## src/rtl/lzc_wide_seq.sv

```systemverilog
// Multi-cycle leading-zero counter: scans a wide operand one chunk per cycle,
// MSB chunk first, through a single shared chunk-wide LZC.
module lzc_wide_seq #(
    parameter int DATA_WIDTH  = 256,
    parameter int CHUNK_WIDTH = 64
) (
    input  logic                              clk,
    input  logic                              rst,
    input  logic                              in_valid,
    output logic                              in_ready,
    input  logic [DATA_WIDTH-1:0]             in_data,
    output logic                              out_valid,
    input  logic                              out_ready,
    output logic [$clog2(DATA_WIDTH+1)-1:0]   out_count,
    output logic                              out_is_zero,
    output logic                              busy
);
    localparam int NUM_CHUNKS = DATA_WIDTH / CHUNK_WIDTH;
    localparam int CNT_W      = $clog2(DATA_WIDTH + 1);
    localparam int IDX_W      = (NUM_CHUNKS > 1) ? $clog2(NUM_CHUNKS) : 1;
    localparam int LZ_W       = $clog2(CHUNK_WIDTH + 1);

    typedef enum logic [1:0] {IDLE, SCAN, DONE} state_t;

    state_t                  state, next_state;
    logic [DATA_WIDTH-1:0]   shift_reg;
    logic [IDX_W-1:0]        idx;
    logic [CHUNK_WIDTH-1:0]  top_chunk;
    logic [LZ_W-1:0]         chunk_lz;
    logic                    chunk_zero;
    logic                    last_chunk;

    function automatic logic [LZ_W-1:0] lzc_chunk(input logic [CHUNK_WIDTH-1:0] x);
        logic            found;
        logic [LZ_W-1:0] n;
        found = 1'b0;
        n     = '0;
        for (int i = CHUNK_WIDTH - 1; i >= 0; i--) begin
            if (!found) begin
                if (x[i]) found = 1'b1;
                else      n = n + LZ_W'(1);
            end
        end
        return n;
    endfunction

    assign top_chunk  = shift_reg[DATA_WIDTH-1 -: CHUNK_WIDTH];
    assign chunk_lz   = lzc_chunk(top_chunk);
    assign chunk_zero = ~|top_chunk;
    assign last_chunk = (idx == IDX_W'(NUM_CHUNKS - 1));

    assign in_ready  = (state == IDLE);
    assign out_valid = (state == DONE);
    assign busy      = (state != IDLE);

    always_ff @(posedge clk or posedge rst) begin
        if (rst) state <= IDLE;
        else     state <= next_state;
    end

    always_comb begin
        next_state = state;
        case (state)
            IDLE:    if (in_valid) next_state = SCAN;
            SCAN:    if (!chunk_zero || last_chunk) next_state = DONE;
            DONE:    if (out_ready) next_state = IDLE;
            default: next_state = IDLE;
        endcase
    end

    // Datapath: result registers stay untouched in DONE so they hold until handshake
    always_ff @(posedge clk or posedge rst) begin
        if (rst) begin
            shift_reg   <= '0;
            idx         <= '0;
            out_count   <= '0;
            out_is_zero <= 1'b0;
        end else begin
            case (state)
                IDLE: begin
                    if (in_valid) begin
                        shift_reg <= in_data;
                        idx       <= '0;
                    end
                end
                SCAN: begin
                    if (!chunk_zero) begin
                        out_count   <= CNT_W'(idx) * CNT_W'(CHUNK_WIDTH) + CNT_W'(chunk_lz);
                        out_is_zero <= 1'b0;
                    end else if (last_chunk) begin
                        out_count   <= CNT_W'(DATA_WIDTH);
                        out_is_zero <= 1'b1;
                    end else begin
                        shift_reg <= shift_reg << CHUNK_WIDTH;
                        idx       <= idx + IDX_W'(1);
                    end
                end
                default: ;
            endcase
        end
    end
endmodule
```

## config.mk

```make
export PLATFORM = ihp-sg13g2
export DESIGN_NAME = lzc_wide_seq
export DESIGN_NICKNAME = d
export VERILOG_FILES = /design/src/rtl/lzc_wide_seq.sv
export SDC_FILE = /design/constraint.sdc
export NUM_CORES = 1
export LEC_CHECK = 0
export ABC_AREA = 1
export BUFFER_PORTS_ARGS = -buffer_cell sg13g2_buf_2
export CAP_MARGIN = 40
export CORE_ASPECT_RATIO = 1.25
export CORE_UTILIZATION = 45
export DETAILED_ROUTE_END_ITERATION = 10
export GPL_ROUTABILITY_DRIVEN = 0
export GPL_TIMING_DRIVEN = 0
export PLACE_DENSITY = 0.77
export SLEW_MARGIN = 0
export SYNTH_ARGS = -nofsm -noshare
export SYNTH_HDL_FRONTEND = slang
export SYNTH_SLANG_ARGS = --single-unit
```

## constraint.sdc

```tcl
create_clock -name clk -period 8.5 [get_ports clk]
set_input_delay 0.425 -clock clk [delete_from_list [all_inputs] [get_ports clk]]
set_output_delay 0.425 -clock clk [all_outputs]
set_load 0.01 [all_outputs]
```

### Yosys cells after proc, flatten, opt, wreduce, memory -nomap -nowiden

Index checks and enable logic that the tools add are counted.

| storage, ports and cells | value |
|---|---|
| bits in registers | 270 |
| output and inout port bits | 13 |
| logic and storage cells | 355 |
| bits of input ports | 260 |

| cells by class | value |
|---|---|
| reductions and logical operators | 9 |
| eq/ne operators | 8 |
| muxes and demuxes | 268 |
| add/subtract/negate cells | 65 |

Operator list:

| kind | count |
|---|---|
| 7-bit two-way mux | 126 |
| 256-bit two-way mux | 3 |
| 256-bit case mux with 2 select lines | 1 |
| 7-bit by 1-bit adder with 7-bit output (second input constant) | 63 |
| 1-bit two-way mux | 128 |
| 64-bit OR reduction | 1 |
| 9-bit two-way mux | 2 |
| 2-bit two-way mux | 6 |
| 8-bit by 7-bit adder with 9-bit output | 1 |
| 2-bit inequality test (second input constant) | 4 |
| 2-bit case mux with 3 select lines | 1 |
| 2-bit nonzero test | 3 |
| 2-bit == test (second input constant) | 2 |
| 2-bit case mux with 2 select lines | 1 |
| 4-bit AND reduction | 1 |
| 3-bit AND reduction | 1 |
| 2-bit by 1-bit adder with 2-bit output (second input constant) | 1 |
| 2-bit by 1-bit == test with 1-bit output (second input constant) | 1 |
| 2-bit zero test | 1 |
| 2-bit by 1-bit inequality test with 1-bit output (second input constant) | 1 |
| 2-bit AND reduction | 1 |
| 1-bit logical OR | 1 |

### Depth between registers and ports, before layout

Gate-level depths: netlist (run 1).

| logic depth | value |
|---|---|
| depth after elaboration | 192 |
| gate-level depth with buffers | 124 |
| depth with buffers taken out | 117 |

### Worst setup path before layout (run 1)

OpenSTA, ideal clock, no wires.

| timing path | value |
|---|---|
| kind | register to register |
| start point | register shift_reg[252] |
| end point | register shift_reg[174] |
| buffers on the path | 10 |
| data arrival time | 7.728 ns |
| cell stages (with the launch flop) | 114 |
| slack | 0.654 ns |
| required time | 8.382 ns |
| setup time | 0.118 ns |
| clock period less this slack | 7.846 ns |
| cell sequence | dfrbpq_1 > buf_8 > nor2_2 > nand3_1 > nor2b_2 > nand3_1 > buf_4 > nand2_1 > nand2_2 > nand2_2 > nand2_1 > a21oi_2 > nand3_1 > nand2_2 > nand2_2 > nand2_1 > nand2_2 > nor2b_2 > [78 not listed] > nand2_1 > nand2_2 > nand2_2 > nand2_1 > nand2_2 > nand2_2 > nand3_1 > buf_4 > inv_4 > nand4_1 > nand2_1 > buf_8 > nand2_2 > buf_8 > buf_16 > buf_8 > nand2_2 > nand2_2 |

RTL lines:

| what | line | text |
|---|---|---|
| start, declared | 26 | `logic [DATA_WIDTH-1:0] shift_reg;` |
| start signal, assigned | 82 | `shift_reg <= in_data;` |
| start signal, assigned | 94 | `shift_reg <= shift_reg << CHUNK_WIDTH;` |

==> impl_metrics.py, run 1 <==
metrics = {
    "layout": {
        "final_cells": 2476,
        "diodes": 0,
        "layout-drive-gt1-share": 0.311,
        "syn_to_final_growth_pct": 25.7,
        "final_nets": 2731,
        "largest_reg_flops": 256,
    },
    "drt": {
        "drtAntennaViolNets": 0,
        "highest_layer": "Metal5",
        "dr_total_vias": 15200,
        "firstDrtPassIters": 5,
        "routed_wirelength_mm": 74.6,
        "wl_metal3_mm": 28.1,
        "drcViolationCount": 0,
        "wl_metal4_mm": 5.02,
        "drt-initial-drc-count": 1068,
        "wl_per_cell_um": 30.1,
        "vias_per_cell": 6.14,
        "wl_metal2_mm": 41.4,
    },
    "clocking": {
        "worstSkewPairLatency_ps": 270,
        "cts.sink_count": 269,
        "cts_buffers": 43,
        "htreeDepth": 3,
        "cts.clk_slew.worst_paths_ps": 20,
        "hold_buffers": 0,
        "cts_root_buffer": "buf_16",
        "cts_tree": "built",
        "clockBufferDepth": 3,
    },
    "synthesis": {
        "synthTopCellsByArea": "dfrbpq_1, mux2_1, nand2_1",
        "seq_area_frac_synth": 0.442,
        "avgSynthCellArea_um2": 16.0,
        "synth_seq_cells": 269,
        "synth_top_cell_by_area": "dfrbpq_1",
        "syn_area_um2": 29800,
        "ys.warnings.count": 1,
        "synth_cell_types": 28,
        "synthCells": 1867,
        "synth_fp_nets": 2127,
        "yosysTopAreaCellShare": 0.442,
    },
    "timing": {
        "drv_fanout": 0,
        "fin_worst_skew_ps": 7.56,
        "rsz0062_at_grt": "yes",
        "slew_violations": 0,
        "setup_viol": 269,
        "worstMarginPinSlew_ps": 322,
        "hold_viol": 0,
        "max_freq_ghz": 0.105,
        "setup_slack_ps": -1020,
        "timing.final.crit_share": 1.12,
        "fin_crit_ps": 9520,
        "slew_headroom": 0.872,
    },
    "worst_setup_path": {
        "path_max_fanout": 8,
        "cp-start-kind": "flip-flop",
        "cp_slowest_cell": "dfrbpq_2",
        "r2r_slack_ps": -1020,
        "critPathKind": "reg2reg",
        "cp_data_required_time_ps": 8640,
        "endpoint_kind": "flip-flop",
        "worstReg2RegEnd": "shift_reg[94]$_DFFE_PP0P_",
        "cp.arrival_ps": 9660,
        "reg2regPathDepth": 122,
        "critPathBufInv": 53,
        "crit_path_max_incr_delay_ps": 190,
        "r2r_start": "shift_reg[252]$_DFFE_PP0P_",
        "critPathTopFamily": "simple AND/OR/NAND/NOR gates",
        "cp_common_cell": "buf_1",
    },
    "grt": {
        "grt_overflow": 0,
        "grt_pass1_vias": 14900,
        "grt_pass1_wl_mm": 109,
        "track_usage": 0.111,
        "grt_antenna_before_repair": 0,
        "grt_max_degree": 11,
    },
    "outcome": {
        "status": "finished, violations left",
        "violations": "setup timing",
    },
    "floorplan": {
        "fp.dieArea_um2": 85700,
        "taps": 0,
        "initial_core_util": 0.458,
        "core_area_um2": 65200,
        "die_h_um": 323,
        "std_cell_rows": 75,
        "ios": 273,
        "die_w_um": 265,
    },
    "power": {
        "vdd_drop_max_mv": 3.31,
        "power.total_mw": 7.03,
        "power_density_nw_per_um2": 188,
        "p_leak_nw": 2030,
    },
    "hold_path": {
        "hold_path_end": "shift_reg[70]$_DFFE_PP0P_",
        "min_from": "shift_reg[70]$_DFFE_PP0P_",
        "holdCritPathClass": "reg2reg",
        "holdPathStages": 2,
    },
    "flow_run": {
        "maxCapViolations": 0,
    },
    "placement": {
        "dp.cells": 2294,
        "dp_hpwl_mm": 59.7,
        "portBuffers": 272,
    },
}
report_power, final:
group / switching, mW / internal (mW)
logic: 1.46 / 1.47
clock network: 0.402 / 0.846
registers: 0.272 / 2.58
per-stage QoR:
| stage | worst slack (ps) | util | TNS (ps) | hold slack, ps | instance area (um^2) |
|---|---|---|---|---|---|
| 3_3_place_gp | -288 | 0.496 | -61810 | 274 | 32300 |
| 3_5_place_dp | -1700 | 0.513 | -347960 | 279 | 33400 |
| 2_1_floorplan | 654 | - | 0 | 265 | 29800 |
| 5_1_grt | -1730 | 0.575 | -440420 | 293 | 37500 |
| 6_report | -1020 | 0.575 | -250830 | 284 | 37500 |
| 4_1_cts | -616 | 0.571 | -145020 | 284 | 37200 |
placed cells by master (no fill, tap or decap), types with 2 or more instances in the layout:
cell type  netlist  layout
a21oi_2         10      14
dfrbpq_1       269     268
inv_2            6      11
nand2b_1         7       7
nand4_1         67      67
nor3_1           4       3
nand2b_2         2       2
nor2_2           7      11
mux2_1         192     192
o21ai_1         29      29
buf_1           75     302
a21o_1           2       2
inv_4            2       3
nand3b_1         2       2
buf_4           23      34
nor3_2           2       3
nand2_2        251     271
nor2b_1         22      20
buf_8           10      34
nor2_1          32      28
buf_16          21      76
buf_2            8     300
nand2_1        434     414
nand3_1        249     249
nor2b_2          7       9
inv_1           93      87
a21oi_1         40      36
per-layer routing:
layer / GRT usage / up-vias
Metal3: 0.151 / 604
Metal5: 0 / -
Metal2: 0.299 / 6981
Metal1: - / 7626
Metal4: 0.00931 / 2
timing repair:
item / in CTS / in global routing
cloned: 0 / 0
setup buffers: 113 / 22
resized for setup: 129 / 37
pin swaps: 46 / 48
setup endpoints to repair: 269 / 269
hold endpoints to repair: 0 / 0
worst reg2reg max path: cells and delay by family, from the launching register on:
family                 cells  stage delay, ps
flip-flops                 1             190
AND/OR/NAND/NOR           60            4370
buffers and inverters     53            3870
AO/OA/AOI/OAI              9             920
how the worst max path moves through the flow:
stage	startpoint	endpoint	slack (ps)	depth (start not counted)
floorplan	shift_reg[252]$_DFFE_PP0P_	shift_reg[174]$_DFFE_PP0P_	650	113
global placement	shift_reg[252]$_DFFE_PP0P_	shift_reg[44]$_DFFE_PP0P_	-290	107
detailed placement	shift_reg[252]$_DFFE_PP0P_	shift_reg[34]$_DFFE_PP0P_	-1700	112
CTS	shift_reg[253]$_DFFE_PP0P_	shift_reg[103]$_DFFE_PP0P_	-620	115
global route	shift_reg[252]$_DFFE_PP0P_	shift_reg[70]$_DFFE_PP0P_	-1730	116
finish	shift_reg[252]$_DFFE_PP0P_	shift_reg[94]$_DFFE_PP0P_	-1020	122
synthesized netlist by cell type, drive strengths merged:
library cell and number:
a21o 2, a21oi 50, a22oi 1, buf 137
dfrbpq 269, inv 101, mux2 192, nand2 685
nand2b 9, nand3 249, nand3b 2, nand4 67
nor2 39, nor2b 29, nor3 6, o21ai 29
final cells by class:
cell class	instances	area, um^2
repair buffers	560	5250
fillers	3434	27700
clock buffers	50	2250
flip-flops and latches	269	13200
inverters	101	586
multi-input cells	1360	14100
plain buffers	136	2160
kinds of logic (layout without fill, tap and decap cells):
logic type | count (synthesis) | count (layout) | synth area share
and+or+nand+nor | 1086 | 1086 | 0.324
DFF | 269 | 269 | 0.442
buffers and inverters | 238 | 847 | 0.0909
muxes | 192 | 192 | 0.117
AOI/OAI and AO/OA | 82 | 82 | 0.0271
Power figures use the tool's default switching activity.
==> run 2, diff against run 1 <==
--- a/config.mk
+++ b/config.mk
@@ -13,7 +13,7 @@
 export DETAILED_ROUTE_END_ITERATION = 10
 export GPL_ROUTABILITY_DRIVEN = 0
 export GPL_TIMING_DRIVEN = 0
-export PLACE_DENSITY = 0.77
+export PLACE_DENSITY = 0.66
 export SLEW_MARGIN = 0
 export SYNTH_ARGS = -nofsm -noshare
 export SYNTH_HDL_FRONTEND = slang
==> run 2 against run 1 <==
The run still ends with setup timing unresolved. Utilization grew 2.0 points. Critical endpoint is now shift_reg[118]$_DFFE_PP0P_. Count of clock-buffer cells in the layout is the same. Worst hold slack lost 1.5 ps. Critical path depth is 5 lower. Via count is 2.2% lower. First-iteration DRC count shrank 3.6%. Sequential share of layout area down 1.1 points. Non-clock buffer count grew 33. Total power up 4.3%. Setup slack improved by 200 ps.
==> impl_metrics.py, run 2 (same netlist as run 1, synthesis figures left out) <==
metrics = {
    "placement": {
        "placed_area_um2": 33400,
        "portBuffers": 272,
        "place_ws_ps": -1470,
        "dp_hpwl_mm": 59.1,
    },
    "timing": {
        "hold_viol": 0,
        "timing.final.crit_share": 1.10,
        "worstMarginPinSlew_ps": 378,
        "max_freq_ghz": 0.107,
        "slew_violations": 0,
        "timing.hold.ws_ps": 283,
        "fin_worst_skew_ps": 5.73,
        "drv_fanout": 0,
        "fin_crit_ps": 9320,
        "rsz0062_at_grt": "yes",
        "slew_headroom": 0.849,
        "setup_viol": 269,
        "setup_slack_ps": -822,
    },
    "floorplan": {
        "core_area_um2": 65200,
        "die_h_um": 323,
        "die_w_um": 265,
        "initial_core_util": 0.458,
        "ios": 273,
        "std_cell_rows": 75,
        "taps": 0,
        "fp.dieArea_um2": 85700,
    },
    "worst_setup_path": {
        "worstSetupStartpoint": "shift_reg[253]$_DFFE_PP0P_",
        "critPathKind": "reg2reg",
        "path_max_fanout": 8,
        "cp-start-kind": "flip-flop",
        "crit_path_max_incr_delay_ps": 200,
        "cp_common_cell": "nand2_2",
        "cp_data_required_time_ps": 8650,
        "endpoint_kind": "flip-flop",
        "r2r_start": "shift_reg[253]$_DFFE_PP0P_",
        "cp_slowest_cell": "dfrbpq_2",
        "cp.arrival_ps": 9470,
    },
    "clocking": {
        "worstSkewPairLatency_ps": 270,
        "cts.sink_count": 269,
        "cts.clk_slew.worst_paths_ps": 30,
        "cts_buffers": 43,
        "cts_tree": "built",
        "clockBufferDepth": 3,
        "cts_root_buffer": "buf_16",
        "htreeDepth": 3,
    },
    "power": {
        "power_density_nw_per_um2": 189,
        "p_leak_nw": 1960,
        "power.total_mw": 7.34,
        "vdd_drop_max_mv": 2.51,
    },
    "drt": {
        "drtAntennaViolNets": 0,
        "drcViolationCount": 0,
        "routed_wirelength_mm": 74.9,
        "vias_per_cell": 5.93,
        "wl_per_cell_um": 29.8,
        "firstDrtPassIters": 5,
        "dr_total_vias": 14900,
        "drt-initial-drc-count": 1030,
    },
    "grt": {
        "grt_pass1_vias": 14900,
        "grt_use_metal3": 0.163,
        "use_metal2": 0.295,
        "grt_max_degree": 11,
        "grt_overflow": 0,
        "grt_util_metal4": 0.00294,
        "globalRoute.busiestLayer": "Metal2",
        "track_usage": 0.112,
        "grt_antenna_before_repair": 0,
        "grt_pass1_wl_mm": 109,
    },
    "hold_path": {
        "min_from": "shift_reg[30]$_DFFE_PP0P_",
        "holdCritPathClass": "reg2reg",
    },
    "layout": {
        "layout_common_cells": "nand2_1, buf_1, nand2_2",
        "syn_to_final_growth_pct": 29.9,
        "largest_reg_flops": 256,
        "fillCellCount": 3424,
        "stdcell_area_um2": 38800,
        "final_nets": 2764,
        "final_common_cell": "nand2_1",
        "layout-drive-gt1-share": 0.327,
    },
    "flow_run": {
        "maxCapViolations": 0,
    },
    "outcome": {
        "violations": "setup timing",
        "status": "finished, violations left",
    },
}
run 2: cell types whose count changed in the layout (fill, tap and decap cells not counted), sizes merged:
cell and delta:
antennanp +1, buf +33
run 2: worst max-delay path, delay by kind of cell, from the launching register on:
kind / cells / cell delay (ps)
buffers and inverters: 35 / 2550
DFF: 1 / 200
and+or+nand+nor: 74 / 5670
AOI/OAI and AO/OA: 8 / 770
run 2: per-stage QoR:
step / std cells / util / TNS (ps)
after global placement: 2139 / 0.496 / -77120
after floorplan: 1867 / - / 0
after global routing: 2509 / 0.595 / -409510
after detailed placement: 2293 / 0.513 / -270530
final: 2510 / 0.595 / -203480
after CTS: 2484 / 0.589 / -82710
run 2: layout make-up:
cell class / count / area (um^2) / area share
multi-input cells: 1360 / 14200 / 0.367
repair buffers: 597 / 6370 / 0.164
clock buffers: 50 / 2250 / 0.0579
plain buffers: 132 / 2150 / 0.0554
diodes: 1 / 5.44 / 0.000140
flip-flops and latches: 269 / 13200 / 0.340
inverters: 101 / 582 / 0.0150
run 2: final timing paths:
path                                                    to  slack [ps]  cells after the start
worst min-delay path             shift_reg[30]$_DFFE_PP0P_         280                      2
min in group asynchronous       shift_reg[227]$_DFFE_PP0P_         810                      4
max in group asynchronous       shift_reg[197]$_DFFE_PP0P_        6820                      7
worst max-delay path            shift_reg[118]$_DFFE_PP0P_        -820                    117
worst min register to register   shift_reg[30]$_DFFE_PP0P_         280                      2
worst max register to register  shift_reg[118]$_DFFE_PP0P_        -820                    117
run 2: where the power goes:
| part | internal, mW | switching (mW) |
|---|---|---|
| clock | 0.846 | 0.406 |
| combinational | 1.71 | 1.52 |
| sequential | 2.58 | 0.270 |
| total | 5.14 | 2.19 |
run 2: routing by layer:
| metal | routed length [um] | up-vias |
|---|---|---|
| Metal1 | - | 7671 |
| Metal2 | 41700 | 6772 |
| Metal3 | 30200 | 425 |
| Metal4 | 2980 | 4 |
| Metal5 | 12 | - |
run 2: what timing repair did:
| action | CTS | global route |
|---|---|---|
| resized for setup | 238 | 38 |
| pin swaps | 65 | 73 |
| hold buffers | 0 | 0 |
| setup endpoints to repair | 269 | 269 |
| hold endpoints to repair | 0 | 0 |
| setup buffers | 145 | 27 |
